### src/rtl/rr_arb_pkg.sv
// rtl/rr_arb_pkg.sv - shared types, defaults and helpers for the slice arbiter
package rr_arb_pkg;

    localparam int DEF_N     = 4;
    localparam int DEF_CNT_W = 4;
    localparam int MAX_N     = 16;

    typedef enum logic {
        IDLE  = 1'b0,
        GRANT = 1'b1
    } state_t;

    function automatic logic [MAX_N-1:0] onehot(input logic [3:0] idx);
        onehot = MAX_N'(1) << idx;
    endfunction

endpackage

### src/rtl/rr_pick.sv
// rtl/rr_pick.sv - combinational round-robin picker, search starts at ptr
module rr_pick #(
    parameter int N    = 4,
    parameter int ID_W = $clog2(N)
) (
    input  logic [N-1:0]    req,
    input  logic [ID_W-1:0] ptr,
    output logic            found,
    output logic [ID_W-1:0] winner
);

    localparam logic [ID_W:0] N_EXT = (ID_W+1)'(N);

    logic [N-1:0]    rot;
    logic [ID_W-1:0] offs;
    logic [ID_W:0]   sum;

    // Rotating the doubled vector puts requester ptr at bit 0.
    always_comb begin
        rot  = N'({req, req} >> ptr);
        offs = '0;
        for (int i = N - 1; i >= 0; i--) begin
            if (rot[i]) begin
                offs = ID_W'(i);
            end
        end
    end

    assign found  = |req;
    assign sum    = {1'b0, ptr} + {1'b0, offs};
    assign winner = (sum >= N_EXT) ? ID_W'(sum - N_EXT) : sum[ID_W-1:0];

endmodule

### src/rtl/rr_slice_arbiter.sv
// rtl/rr_slice_arbiter.sv - round-robin arbiter holding each grant for a quantum
module rr_slice_arbiter
    import rr_arb_pkg::*;
#(
    parameter int N     = DEF_N,
    parameter int CNT_W = DEF_CNT_W,
    parameter int ID_W  = $clog2(N)
) (
    input  logic             clk,
    input  logic             rst_n,
    input  logic [N-1:0]     req,
    input  logic [CNT_W-1:0] quantum,
    output logic [N-1:0]     gnt,
    output logic [ID_W-1:0]  gnt_id,
    output logic             busy,
    output logic             slice_exp
);

    localparam logic [ID_W:0] N_EXT = (ID_W+1)'(N);

    state_t           state;
    logic [CNT_W-1:0] slice_cnt;
    logic [ID_W-1:0]  ptr;

    logic             found;
    logic [ID_W-1:0]  winner;
    logic [ID_W:0]    w_inc;
    logic [ID_W-1:0]  next_ptr;
    logic [CNT_W-1:0] q_eff;
    logic             owner_req;
    logic             rel;
    logic             expire;

    rr_pick #(
        .N    (N),
        .ID_W (ID_W)
    ) u_pick (
        .req    (req),
        .ptr    (ptr),
        .found  (found),
        .winner (winner)
    );

    assign w_inc     = {1'b0, winner} + 1'b1;
    assign next_ptr  = (w_inc == N_EXT) ? '0 : w_inc[ID_W-1:0];
    assign q_eff     = (quantum == '0) ? CNT_W'(1) : quantum;
    assign owner_req = req[gnt_id];
    assign rel       = !owner_req;
    assign expire    = (slice_cnt == CNT_W'(1)) && owner_req;

    always_ff @(posedge clk or negedge rst_n) begin
        if (!rst_n) begin
            state     <= IDLE;
            gnt       <= '0;
            gnt_id    <= '0;
            busy      <= 1'b0;
            slice_exp <= 1'b0;
            slice_cnt <= '0;
            ptr       <= '0;
        end else begin
            slice_exp <= 1'b0;
            case (state)
                IDLE: begin
                    if (found) begin
                        state     <= GRANT;
                        gnt       <= N'(onehot(4'(winner)));
                        gnt_id    <= winner;
                        busy      <= 1'b1;
                        slice_cnt <= q_eff;
                        ptr       <= next_ptr;
                    end
                end
                GRANT: begin
                    if (!rel && !expire) begin
                        slice_cnt <= slice_cnt - 1'b1;
                    end else begin
                        slice_exp <= expire;
                        // ptr already points past the owner, so it is searched last.
                        if (found) begin
                            gnt       <= N'(onehot(4'(winner)));
                            gnt_id    <= winner;
                            slice_cnt <= q_eff;
                            ptr       <= next_ptr;
                        end else begin
                            state     <= IDLE;
                            gnt       <= '0;
                            gnt_id    <= '0;
                            busy      <= 1'b0;
                            slice_cnt <= '0;
                        end
                    end
                end
                default: state <= IDLE;
            endcase
        end
    end

endmodule

### config.mk
export PLATFORM = ihp-sg13g2
export DESIGN_NAME = rr_slice_arbiter
export DESIGN_NICKNAME = d
export VERILOG_FILES = /design/src/rtl/rr_arb_pkg.sv /design/src/rtl/rr_pick.sv /design/src/rtl/rr_slice_arbiter.sv
export SDC_FILE = /design/constraint.sdc
export NUM_CORES = 1
export LEC_CHECK = 0
export ABC_AREA = 1
export ABC_CLOCK_PERIOD_IN_PS = 2350
export BUFFER_PORTS_ARGS = -buffer_cell sg13g2_buf_1
export CORE_MARGIN = 20
export CORE_UTILIZATION = 40
export DETAILED_ROUTE_END_ITERATION = 6
export REMOVE_ABC_BUFFERS = 1
export SLEW_MARGIN = 30
export SYNTH_ARGS = -nofsm -noshare
export SYNTH_HDL_FRONTEND = slang
export SYNTH_SLANG_ARGS = --single-unit
### constraint.sdc
create_clock -name clk -period 2.35 [get_ports clk]
set_clock_uncertainty 0.2 [all_clocks]
set_input_delay 0.1175 -clock clk [delete_from_list [all_inputs] [get_ports clk]]
set_output_delay 0.1175 -clock clk [all_outputs]
set_load 0.005 [all_outputs]
==> results of run 1 <==
power groups by stage:
stage	logic, mW	clock network, mW	registers (mW)
floorplan	0.395	0	0.552
global placement	0.524	0	0.558
detailed placement	0.528	0	0.558
CTS	0.533	0.101	0.554
global route	0.611	0.113	0.565
finish	0.526	0.0978	0.553
synthesized netlist by cell type:
cell,number
nand3b_1,2
inv_4,2
nand3_1,13
a21o_1,1
nor2b_1,1
nand2_1,50
nor3_1,1
nor4_1,1
buf_4,2
nand2_2,6
a21oi_2,1
inv_1,13
nor2_1,10
nand2b_1,2
buf_8,1
a22oi_1,2
dfrbpq_1,15
nor2_2,1
a21oi_1,4
o21ai_1,11
inv_2,1
cells in the final DEF, fill, tap and decap left out, types with 2 or more instances in the layout:
master          n
nand2_1        50
buf_1          20
dfrbpq_1       15
inv_1          14
nand3_1        13
o21ai_1        11
nor2_1         10
nand2_2         6
buf_2           5
a21oi_1         4
nand3b_1        2
nand2b_1        2
inv_4           2
a22oi_1         2
dlygate4sd3_1   2
stage by stage:
stage,instances,instance area (um^2),worst slack [ps],hold slack (ps),utilization (%)
3_3_place_gp,157,1867,810.9,75.62,46.60
5_1_grt,165,1950,657.1,15.02,48.69
2_1_floorplan,137,1722,1061,14.51,-
6_report,165,1950,829.1,10.41,48.69
4_1_cts,165,1950,795.3,18.89,48.69
3_5_place_dp,157,1867,816.7,76.00,46.60
sequential cells by signal, summed over array words and instances (netlist names):
register / flops
slice_cnt: 4
gnt_id: 2
busy: 1
ptr: 2
slice_exp: 1
state: 1
gnt: 4
cells by family after synthesis:
| family | after synthesis |
|---|---|
| AND/OR/NAND/NOR | 87 |
| AO/OA/AOI/OAI | 19 |
| flip-flops | 15 |
| buffers and inverters | 19 |
cell type report:
| class | count | share of cell area [%] |
|---|---|---|
| timing repair buffer | 22 | 9.116 |
| clock inverter | 1 | 0.2791 |
| clock buffer | 5 | 2.326 |
| sequential | 15 | 37.67 |
| multi-input combinational | 106 | 45.49 |
| inverter | 16 | 5.116 |
worst paths after layout:
| check | start | end | slack [ps] | depth (start not counted) |
|---|---|---|---|---|
| worst min-delay path | rst_n | gnt[1] | 10 | 1 |
| max in group asynchronous | rst_n | slice_cnt[1] | 1520 | 3 |
| min in group clk | quantum[2] | slice_cnt[2] | 20 | 5 |
| worst min register to register | busy | busy | 80 | 2 |
| worst max register to register | gnt_id[0] | slice_cnt[1] | 830 | 9 |
| worst max-delay path | gnt_id[0] | slice_cnt[1] | 830 | 9 |
layer usage:
layer   global-route usage (%)  up-vias
Metal4                  0.2189        0
Metal5                       0        -
Metal2                   9.895      395
Metal3                   7.244       11
Metal1                       -      508
worst max-delay path: stages, from the launching register on:
cell      delay, ps
dfrbpq_1        240
nand2_1          80
o21ai_1          50
nand2b_1         70
o21ai_1          60
nand3_1         270
nand2_1         190
inv_1           100
a22oi_1          90
nand2_1          60
what timing repair did:
action                    in CTS  in global routing
setup buffers                  0                  0
hold buffers                   2                  0
resized for setup              0                  0
hold endpoints to repair       2                  0
==> results.json, run 1 <==
{
  "status": "finished clean",
  "ir_drop_v": 0.01334,
  "synth_xor_area_share_pct": 0,
  "clock_latency_ps": 180,
  "synthSimpleGateAreaFrac_pct": 39.57,
  "antenna_found_initial": 0,
  "finalHoldViolCount": 0,
  "pin_count": 18,
  "drtAntennaViolNets": 0,
  "syn_to_final_growth_pct": 9.918,
  "wl_metal4_um": 63,
  "dieArea_um2": 11360,
  "grt_use_total_pct": 4.254,
  "metal2_length_um": 1494,
  "dpl.hpwl_um": 2534,
  "die_w_um": 106.6,
  "vias": 914,
  "synth_compound_area_share_pct": 10.43,
  "drv_fanout": 0,
  "p_sw_share_pct": 37.48,
  "highest_layer": "Metal4",
  "cts_root_buf": "buf_2",
  "worst_setup_path_end_kind": "flip-flop",
  "power_frac_clock_pct": 8.3,
  "path_class": "flip-flop to flip-flop",
  "wire_per_inst_um": 18.71,
  "post-route-period-util_pct": 64.72,
  "avgSynthCellArea_um2": 12.67,
  "synth_area_um2": 1774,
  "setup_viol": 0,
  "n_fill_cell": 260,
  "ys.warnings.count": 1,
  "maxSlewViolCount": 0,
  "die_h_um": 106.6,
  "critPathRequiredTime_ps": 2210,
  "ys_seq_elements": 15,
  "grt.overflow.total": 0,
  "pwr-share-seq_pct": 47.0,
  "cts_tree": "built",
  "drc": 0,
  "syn_inst": 140,
  "synthTopCellsByArea": "dfrbpq_1 41%, nand2_1 20%, nand3_1 6.6%",
  "comb_power_share_pct": 44.7,
  "tns_ps": 0,
  "crit_path_start_kind": "flip-flop",
  "port_buffers": 17,
  "viasPerCell": 5.539,
  "p_leak_nw": 133.7,
  "power_density_nw_per_um2": 603.3,
  "fp-row-count": 16,
  "rsz0062_at_grt": "false",
  "max_freq_ghz": 0.6575,
  "routed_wl_um": 3087,
  "internal-power_mw": 0.7355,
  "core_area_um2": 4006,
  "antennaDiodeCount": 0,
  "multiInputGateArea_um2": 887.2,
  "hold_class": "primary input to async pin",
  "synth_comb_area_leader": "simple AND/OR/NAND/NOR gates",
  "min_period_ps": 1521,
  "metal3WireLength_um": 1529,
  "total_power_mw": 1.177,
  "grt_max_degree": 8,
  "cts_buffers": 5,
  "drt_iter0_drc": 28,
  "htreeDepth": 2,
  "ys_seq_area_share_pct": 41.41,
  "cp_max_fo": 7,
  "cts.clk_slew.worst_paths_ps": 50,
  "clock_path_buffers": 2,
  "drt-pass1-iter-count": 4,
  "layout-drive-gt1-share_pct": 9.697,
  "synth_area_leader_cell": "dfrbpq_1",
  "place.gp.congestion": 0.4940,
  "synth.distinct_cells": 21,
  "grt_pass1_vias": 957,
  "cp.arrival_ps": 1380,
  "grt_pass1_wl_um": 5270,
  "clkSinkCount": 15,
  "tightest_slew_ps": 270.0,
  "maxCapViolations": 0,
  "maxSlewHeadroom_pct": 89.23,
  "seq_area_um2": 734.8,
  "start_util_pct": 44.29,
  "n_tap_cell": 0,
  "p_sw_mw": 0.4409,
  "muxShareOfSynthArea_pct": 0,
  "synth_top_area_share_pct": 41.41,
  "finalNetCount": 176
}
(Power assumes the default switching activity.)
==> run 2: changes to the inputs <==
--- a/config.mk
+++ b/config.mk
@@ -5,8 +5,8 @@
 export SDC_FILE = /design/constraint.sdc
 export NUM_CORES = 1
 export LEC_CHECK = 0
-export ABC_AREA = 1
-export ABC_CLOCK_PERIOD_IN_PS = 2350
+export ABC_AREA = 0
+export ABC_CLOCK_PERIOD_IN_PS = 1250
 export BUFFER_PORTS_ARGS = -buffer_cell sg13g2_buf_1
 export CORE_MARGIN = 20
 export CORE_UTILIZATION = 40
==> constraint.sdc (replaced) <==
create_clock -name clk -period 1.25 [get_ports clk]
set_clock_uncertainty 0.2 [all_clocks]
set_input_delay 0.0625 -clock clk [delete_from_list [all_inputs] [get_ports clk]]
set_output_delay 0.0625 -clock clk [all_outputs]
set_load 0.005 [all_outputs]
==> run 2 against run 1 <==
Area after synthesis rose by 1.4%. Cell count rose by 2.4%. Clock-buffer cell count is the same. Global-route usage grew 0.59 points. Non-clock buffer count increased by 25.
==> results.json, run 2 <==
{
  "ys.warnings.count": 1,
  "drt-pass1-iter-count": 4,
  "htreeDepth": 2,
  "synth_top_area_share_pct": 40.83,
  "most-common-layout-cells": "37 x buf_1, 21 x o21ai_1, 13 x dfrbpq_1",
  "critPathRequiredTime_ps": 1100,
  "worst_setup_path_end_kind": "flip-flop",
  "clock_latency_ps": 180,
  "rsz0062_at_grt": "true",
  "avgSynthCellArea_um2": 14.63,
  "grt.overflow.total": 0,
  "synth_area_leader_cell": "dfrbpq_1",
  "fin_util_pct": 50.11,
  "cp.arrival_ps": 1100,
  "place.gp.congestion": 0.5118,
  "dieArea_um2": 11470,
  "drt_iter0_drc": 65,
  "cts_root_buf": "buf_2",
  "dpl.hpwl_um": 2955,
  "pin_count": 18,
  "finalInstanceArea_um2": 2148,
  "max_freq_ghz": 0.8005,
  "viasPerCell": 6.041,
  "whs_ps": 9.965,
  "drc": 0,
  "metal2_length_um": 1932,
  "cp_max_fo": 4,
  "synth.distinct_cells": 28,
  "tns_ps": 0,
  "yosys-top-cells-count": "21 x o21ai_1, 15 x dfrbpq_1, 10 x inv_1",
  "ys_seq_area_share_pct": 40.83,
  "r2r_end": "gnt[3]",
  "setup_viol": 0,
  "p_leak_nw": 142.1,
  "min_period_ps": 1249,
  "ir_drop_v": 0.004491,
  "maxSlewViolCount": 0,
  "crit_path_start_kind": "flip-flop",
  "hold_end": "gnt[0]",
  "cts_tree": "built",
  "status": "finished clean",
  "drv_fanout": 0,
  "ys_seq_elements": 15,
  "r2r-start": "gnt_id[1]",
  "hold_start": "req[0]",
  "finalHoldViolCount": 0,
  "hold_depth": 4,
  "reg2reg_slack_ps": 0.8,
  "wl_metal4_um": 209,
  "vias": 1021,
  "port_buffers": 17,
  "power_density_nw_per_um2": 967.4,
  "reg_top3": "gnt: 4 flops, slice_cnt: 4 flops",
  "start_util_pct": 41.98,
  "clkSinkCount": 15,
  "grt_max_degree": 9,
  "synth_area_um2": 1800,
  "n_tap_cell": 0,
  "place_ws_ps": -14.31,
  "maxCapViolations": 0,
  "hold_class": "primary input to flip-flop",
  "path_class": "flip-flop to flip-flop",
  "antennaDiodeCount": 0,
  "die_w_um": 107.1,
  "synthTopCellsByArea": "dfrbpq_1 41%, o21ai_1 11%, nand3_1 4.5%",
  "dpl-instance-area_um2": 1983,
  "clock_path_buffers": 2,
  "grt_pass1_wl_um": 6026,
  "grt_use_total_pct": 4.846,
  "core_area_um2": 4287,
  "cts.clk_slew.worst_paths_ps": 50,
  "synth_flop_cell": "dfrbpq_1",
  "layout_commonest_cell": "buf_1",
  "syn_inst": 123,
  "fp-row-count": 17,
  "grt_pass1_vias": 1029,
  "tightest_slew_ps": 216.6,
  "maxSlewHeadroom_pct": 91.36,
  "syn_to_final_growth_pct": 19.35,
  "routed_wl_um": 3794,
  "drtAntennaViolNets": 0,
  "rr_worst_depth": 6,
  "antenna_found_initial": 0,
  "cts_buffers": 5,
  "layout-drive-gt1-share_pct": 13.02,
  "fin_ws_ps": 0.7898,
  "die_h_um": 107.1,
  "wire_per_inst_um": 22.45,
  "yosysMostFrequentCell": "o21ai_1",
  "metal3WireLength_um": 1649,
  "finalNetCount": 180,
  "post-route-period-util_pct": 99.94
}
==> run 2: power by group <==
group          internal, mW  total [mW]  switching, mW
clock                0.0814       0.189          0.107
sequential            0.919        1.03          0.111
combinational         0.416       0.860          0.444
total                  1.42        2.08          0.662
==> run 2: stage by stage <==
stage          total power, mW  std cells
5_1_grt                  2.210        169
4_1_cts                  2.048        167
3_5_place_dp             1.833        155
3_3_place_gp             1.808        155
2_1_floorplan            1.531        116
6_report                 2.078        169
==> run 2: how the worst max path moves through the flow <==
stage,startpoint,to,cells after the start
3_5_place_dp,gnt_id[1],gnt[1],6
5_1_grt,gnt_id[1],gnt[3],6
6_report,gnt_id[1],gnt[3],6
2_1_floorplan,gnt_id[1],slice_cnt[2],5
3_3_place_gp,gnt_id[1],slice_cnt[1],6
4_1_cts,gnt_id[1],gnt[1],6
==> run 2: cell families after synthesis <==
kind of cell | synth area share (%)
flip-flops | 40.83
multiplexers | 4.033
buffers and inverters | 9.376
AND/OR/NAND/NOR | 24.70
XOR/XNOR | 0.8066
AO/OA/AOI/OAI | 20.25
==> run 2: metal layers <==
metal,vias to the layer above,global-route usage (%),part of all wire (%)
Metal1,529,-,-
Metal2,453,12.34,51
Metal3,37,7.511,43
Metal4,2,0.1751,5.5
Metal5,-,0,0.079
==> run 2: timing repair <==
| item | CTS | global route |
|---|---|---|
| endpoints found under the setup margin | 6 | 11 |
| pin swaps | 0 | 7 |
| hold buffers | 4 | 0 |
| resized for setup | 2 | 5 |
| hold endpoints to repair | 4 | 0 |
| setup buffers | 2 | 2 |
==> run 2: layout make-up <==
cell class | instances | area (um^2)
clock buffer | 5 | 45.36
fill | 267 | 2139
sequential | 15 | 738.5
inverter | 11 | 61.69
timing repair buffer | 47 | 388.3
multi-input combinational | 90 | 909.0
clock inverter | 1 | 5.443
==> run 2: critical path, cell delays in order, from the launching register on <==
cell,delay [ps]
dfrbpq_2,210
mux2_1,160
a22oi_1,110
buf_2,120
nor2_2,50
or3_2,190
o21ai_1,90
==> run 3: changes to the inputs <==
==> constraint.sdc (replaced) <==
create_clock -name clk -period 1.25 [get_ports clk]
set_clock_uncertainty 0.2 [all_clocks]
set_input_delay 0.25 -clock clk [delete_from_list [all_inputs] [get_ports clk]]
set_output_delay 0.25 -clock clk [all_outputs]
set_load 0.005 [all_outputs]
==> run 3 against run 2 <==
The flow now finishes with violations (negative setup slack). Setup slack worse by 2.9 ps. Non-clock buffer count grew 6. Sequential share of layout area decreased by 0.34 points. Critical path type unchanged. Largest power group unchanged.
==> results.json, run 3 (same netlist as run 2, synthesis figures left out) <==
{
  "status": "finished with violations",
  "violations": "negative setup slack",
  "grt_use_total_pct": 4.893,
  "ir_drop_v": 0.004084,
  "drv_fanout": 0,
  "layout_commonest_cell": "buf_1",
  "setup_viol": 3,
  "die_h_um": 107.1,
  "syn_to_final_growth_pct": 20.26,
  "min_period_ps": 1252,
  "finalNetCount": 186,
  "grt_max_degree": 9,
  "cp_cell_sequence": "mux2_1 -> a22oi_1 -> buf_2 -> nor2_2 -> or3_2 -> o21ai_1",
  "worst_setup_path_end_kind": "flip-flop",
  "drc": 0,
  "critPathRequiredTime_ps": 1100,
  "crit_family": "simple AND/OR/NAND/NOR gates",
  "drtAntennaViolNets": 0,
  "finalHoldViolCount": 0,
  "cts_root_buf": "buf_2",
  "critPathMaxStageDelay_ps": 210,
  "tns_ps": -4.570,
  "cp.arrival_ps": 1100,
  "antennaDiodeCount": 0,
  "cp_slowest_cell": "dfrbpq_2",
  "pin_count": 18,
  "dpl.hpwl_um": 3046,
  "clkSinkCount": 15,
  "cts_buffers": 5,
  "drt-pass1-iter-count": 4,
  "maxSlewViolCount": 0,
  "place.gp.congestion": 0.5197,
  "antenna_found_initial": 0,
  "cts.clk_slew.worst_paths_ps": 50,
  "die_w_um": 107.1,
  "clock_latency_ps": 180,
  "postCtsHoldBufs": 0,
  "max_freq_ghz": 0.7987,
  "wire_per_inst_um": 21.93,
  "n_tap_cell": 0,
  "whs_ps": 89.75,
  "p_leak_nw": 140.8,
  "place_ws_ps": -133.7,
  "post-route-period-util_pct": 100.2,
  "vias": 1045,
  "crit_path_start_kind": "flip-flop",
  "layout-drive-gt1-share_pct": 12.00,
  "core_area_um2": 4287,
  "total_power_mw": 2.091,
  "fin_ws_ps": -2.073,
  "fp-row-count": 17,
  "viasPerCell": 5.971,
  "cp_max_fo": 4,
  "drt_iter0_drc": 114,
  "htreeDepth": 2,
  "rsz0062_at_grt": "true",
  "reg_top3": "gnt: 4 flops, slice_cnt: 4 flops",
  "dpl-instance-area_um2": 2070,
  "hold_class": "primary input to flip-flop",
  "path_class": "flip-flop to flip-flop",
  "start_util_pct": 41.98,
  "most-common-layout-cells": "46 x buf_1, 21 x o21ai_1, 14 x dfrbpq_1",
  "port_buffers": 17,
  "dieArea_um2": 11470,
  "cts_tree": "built",
  "clock_path_buffers": 2,
  "maxCapViolations": 0,
  "grt_pass1_vias": 1035,
  "tightest_slew_ps": 237.6,
  "critPathBufInv": 1,
  "grt_pass1_wl_um": 6026,
  "finalInstanceArea_um2": 2165,
  "power_density_nw_per_um2": 966.2,
  "maxSlewHeadroom_pct": 90.52,
  "grt.overflow.total": 0,
  "routed_wl_um": 3837
}
[run 3: what timing repair did]
item / 4_1_cts / 5_1_grt
pin swaps: 4 / 5
setup endpoints to repair: 11 / 12
resized for setup: 3 / 3
gates cloned: 0 / 0
setup buffers: 1 / 3
[run 3: area by class of cell]
cell class	count	area (um^2)
clock buffer	5	45.36
timing repair buffer	53	411.9
multi-input combinational	90	903.6
clock inverter	1	5.443
sequential	15	736.6
inverter	11	61.69
fill	263	2123
[run 3: worst register-to-register path, delay by kind of cell (launching register included)]
family          cells  stage delay, ps
compound gates      2             180
buf+inv             1             110
flops               1             210
mux                 1             170
simple gates        2             260
[run 3: routing by layer]
metal	wire length, um	vias to the layer above	track usage, %
Metal5	12	-	0
Metal4	191	2	0.2626
Metal3	1546	37	6.956
Metal2	2087	467	13.22
Metal1	-	539	-
[run 3: power by group]
group | internal, mW | switching (mW)
registers | 0.917 | 0.116
clock network | 0.0812 | 0.101
logic | 0.429 | 0.447
total | 1.43 | 0.664
[run 3: final timing paths]
| kind | from | end | slack, ps | cells past startpoint |
|---|---|---|---|---|
| max | gnt_id[1] | gnt[3] | -2 | 6 |
| min | quantum[1] | slice_cnt[1] | 90 | 3 |
| max reg2reg | gnt_id[1] | gnt[3] | -2 | 6 |
| min reg2reg | slice_cnt[0] | slice_cnt[0] | 90 | 2 |
| max in group asynchronous | rst_n | slice_cnt[3] | 490 | 2 |
| min in group asynchronous | rst_n | slice_exp | 240 | 1 |
[run 3: per-stage QoR]
step	utilization (%)	cells
floorplan	-	116
global placement	48.29	165
detailed placement	48.29	165
CTS	49.77	172
global route	50.49	175
finish	50.49	175
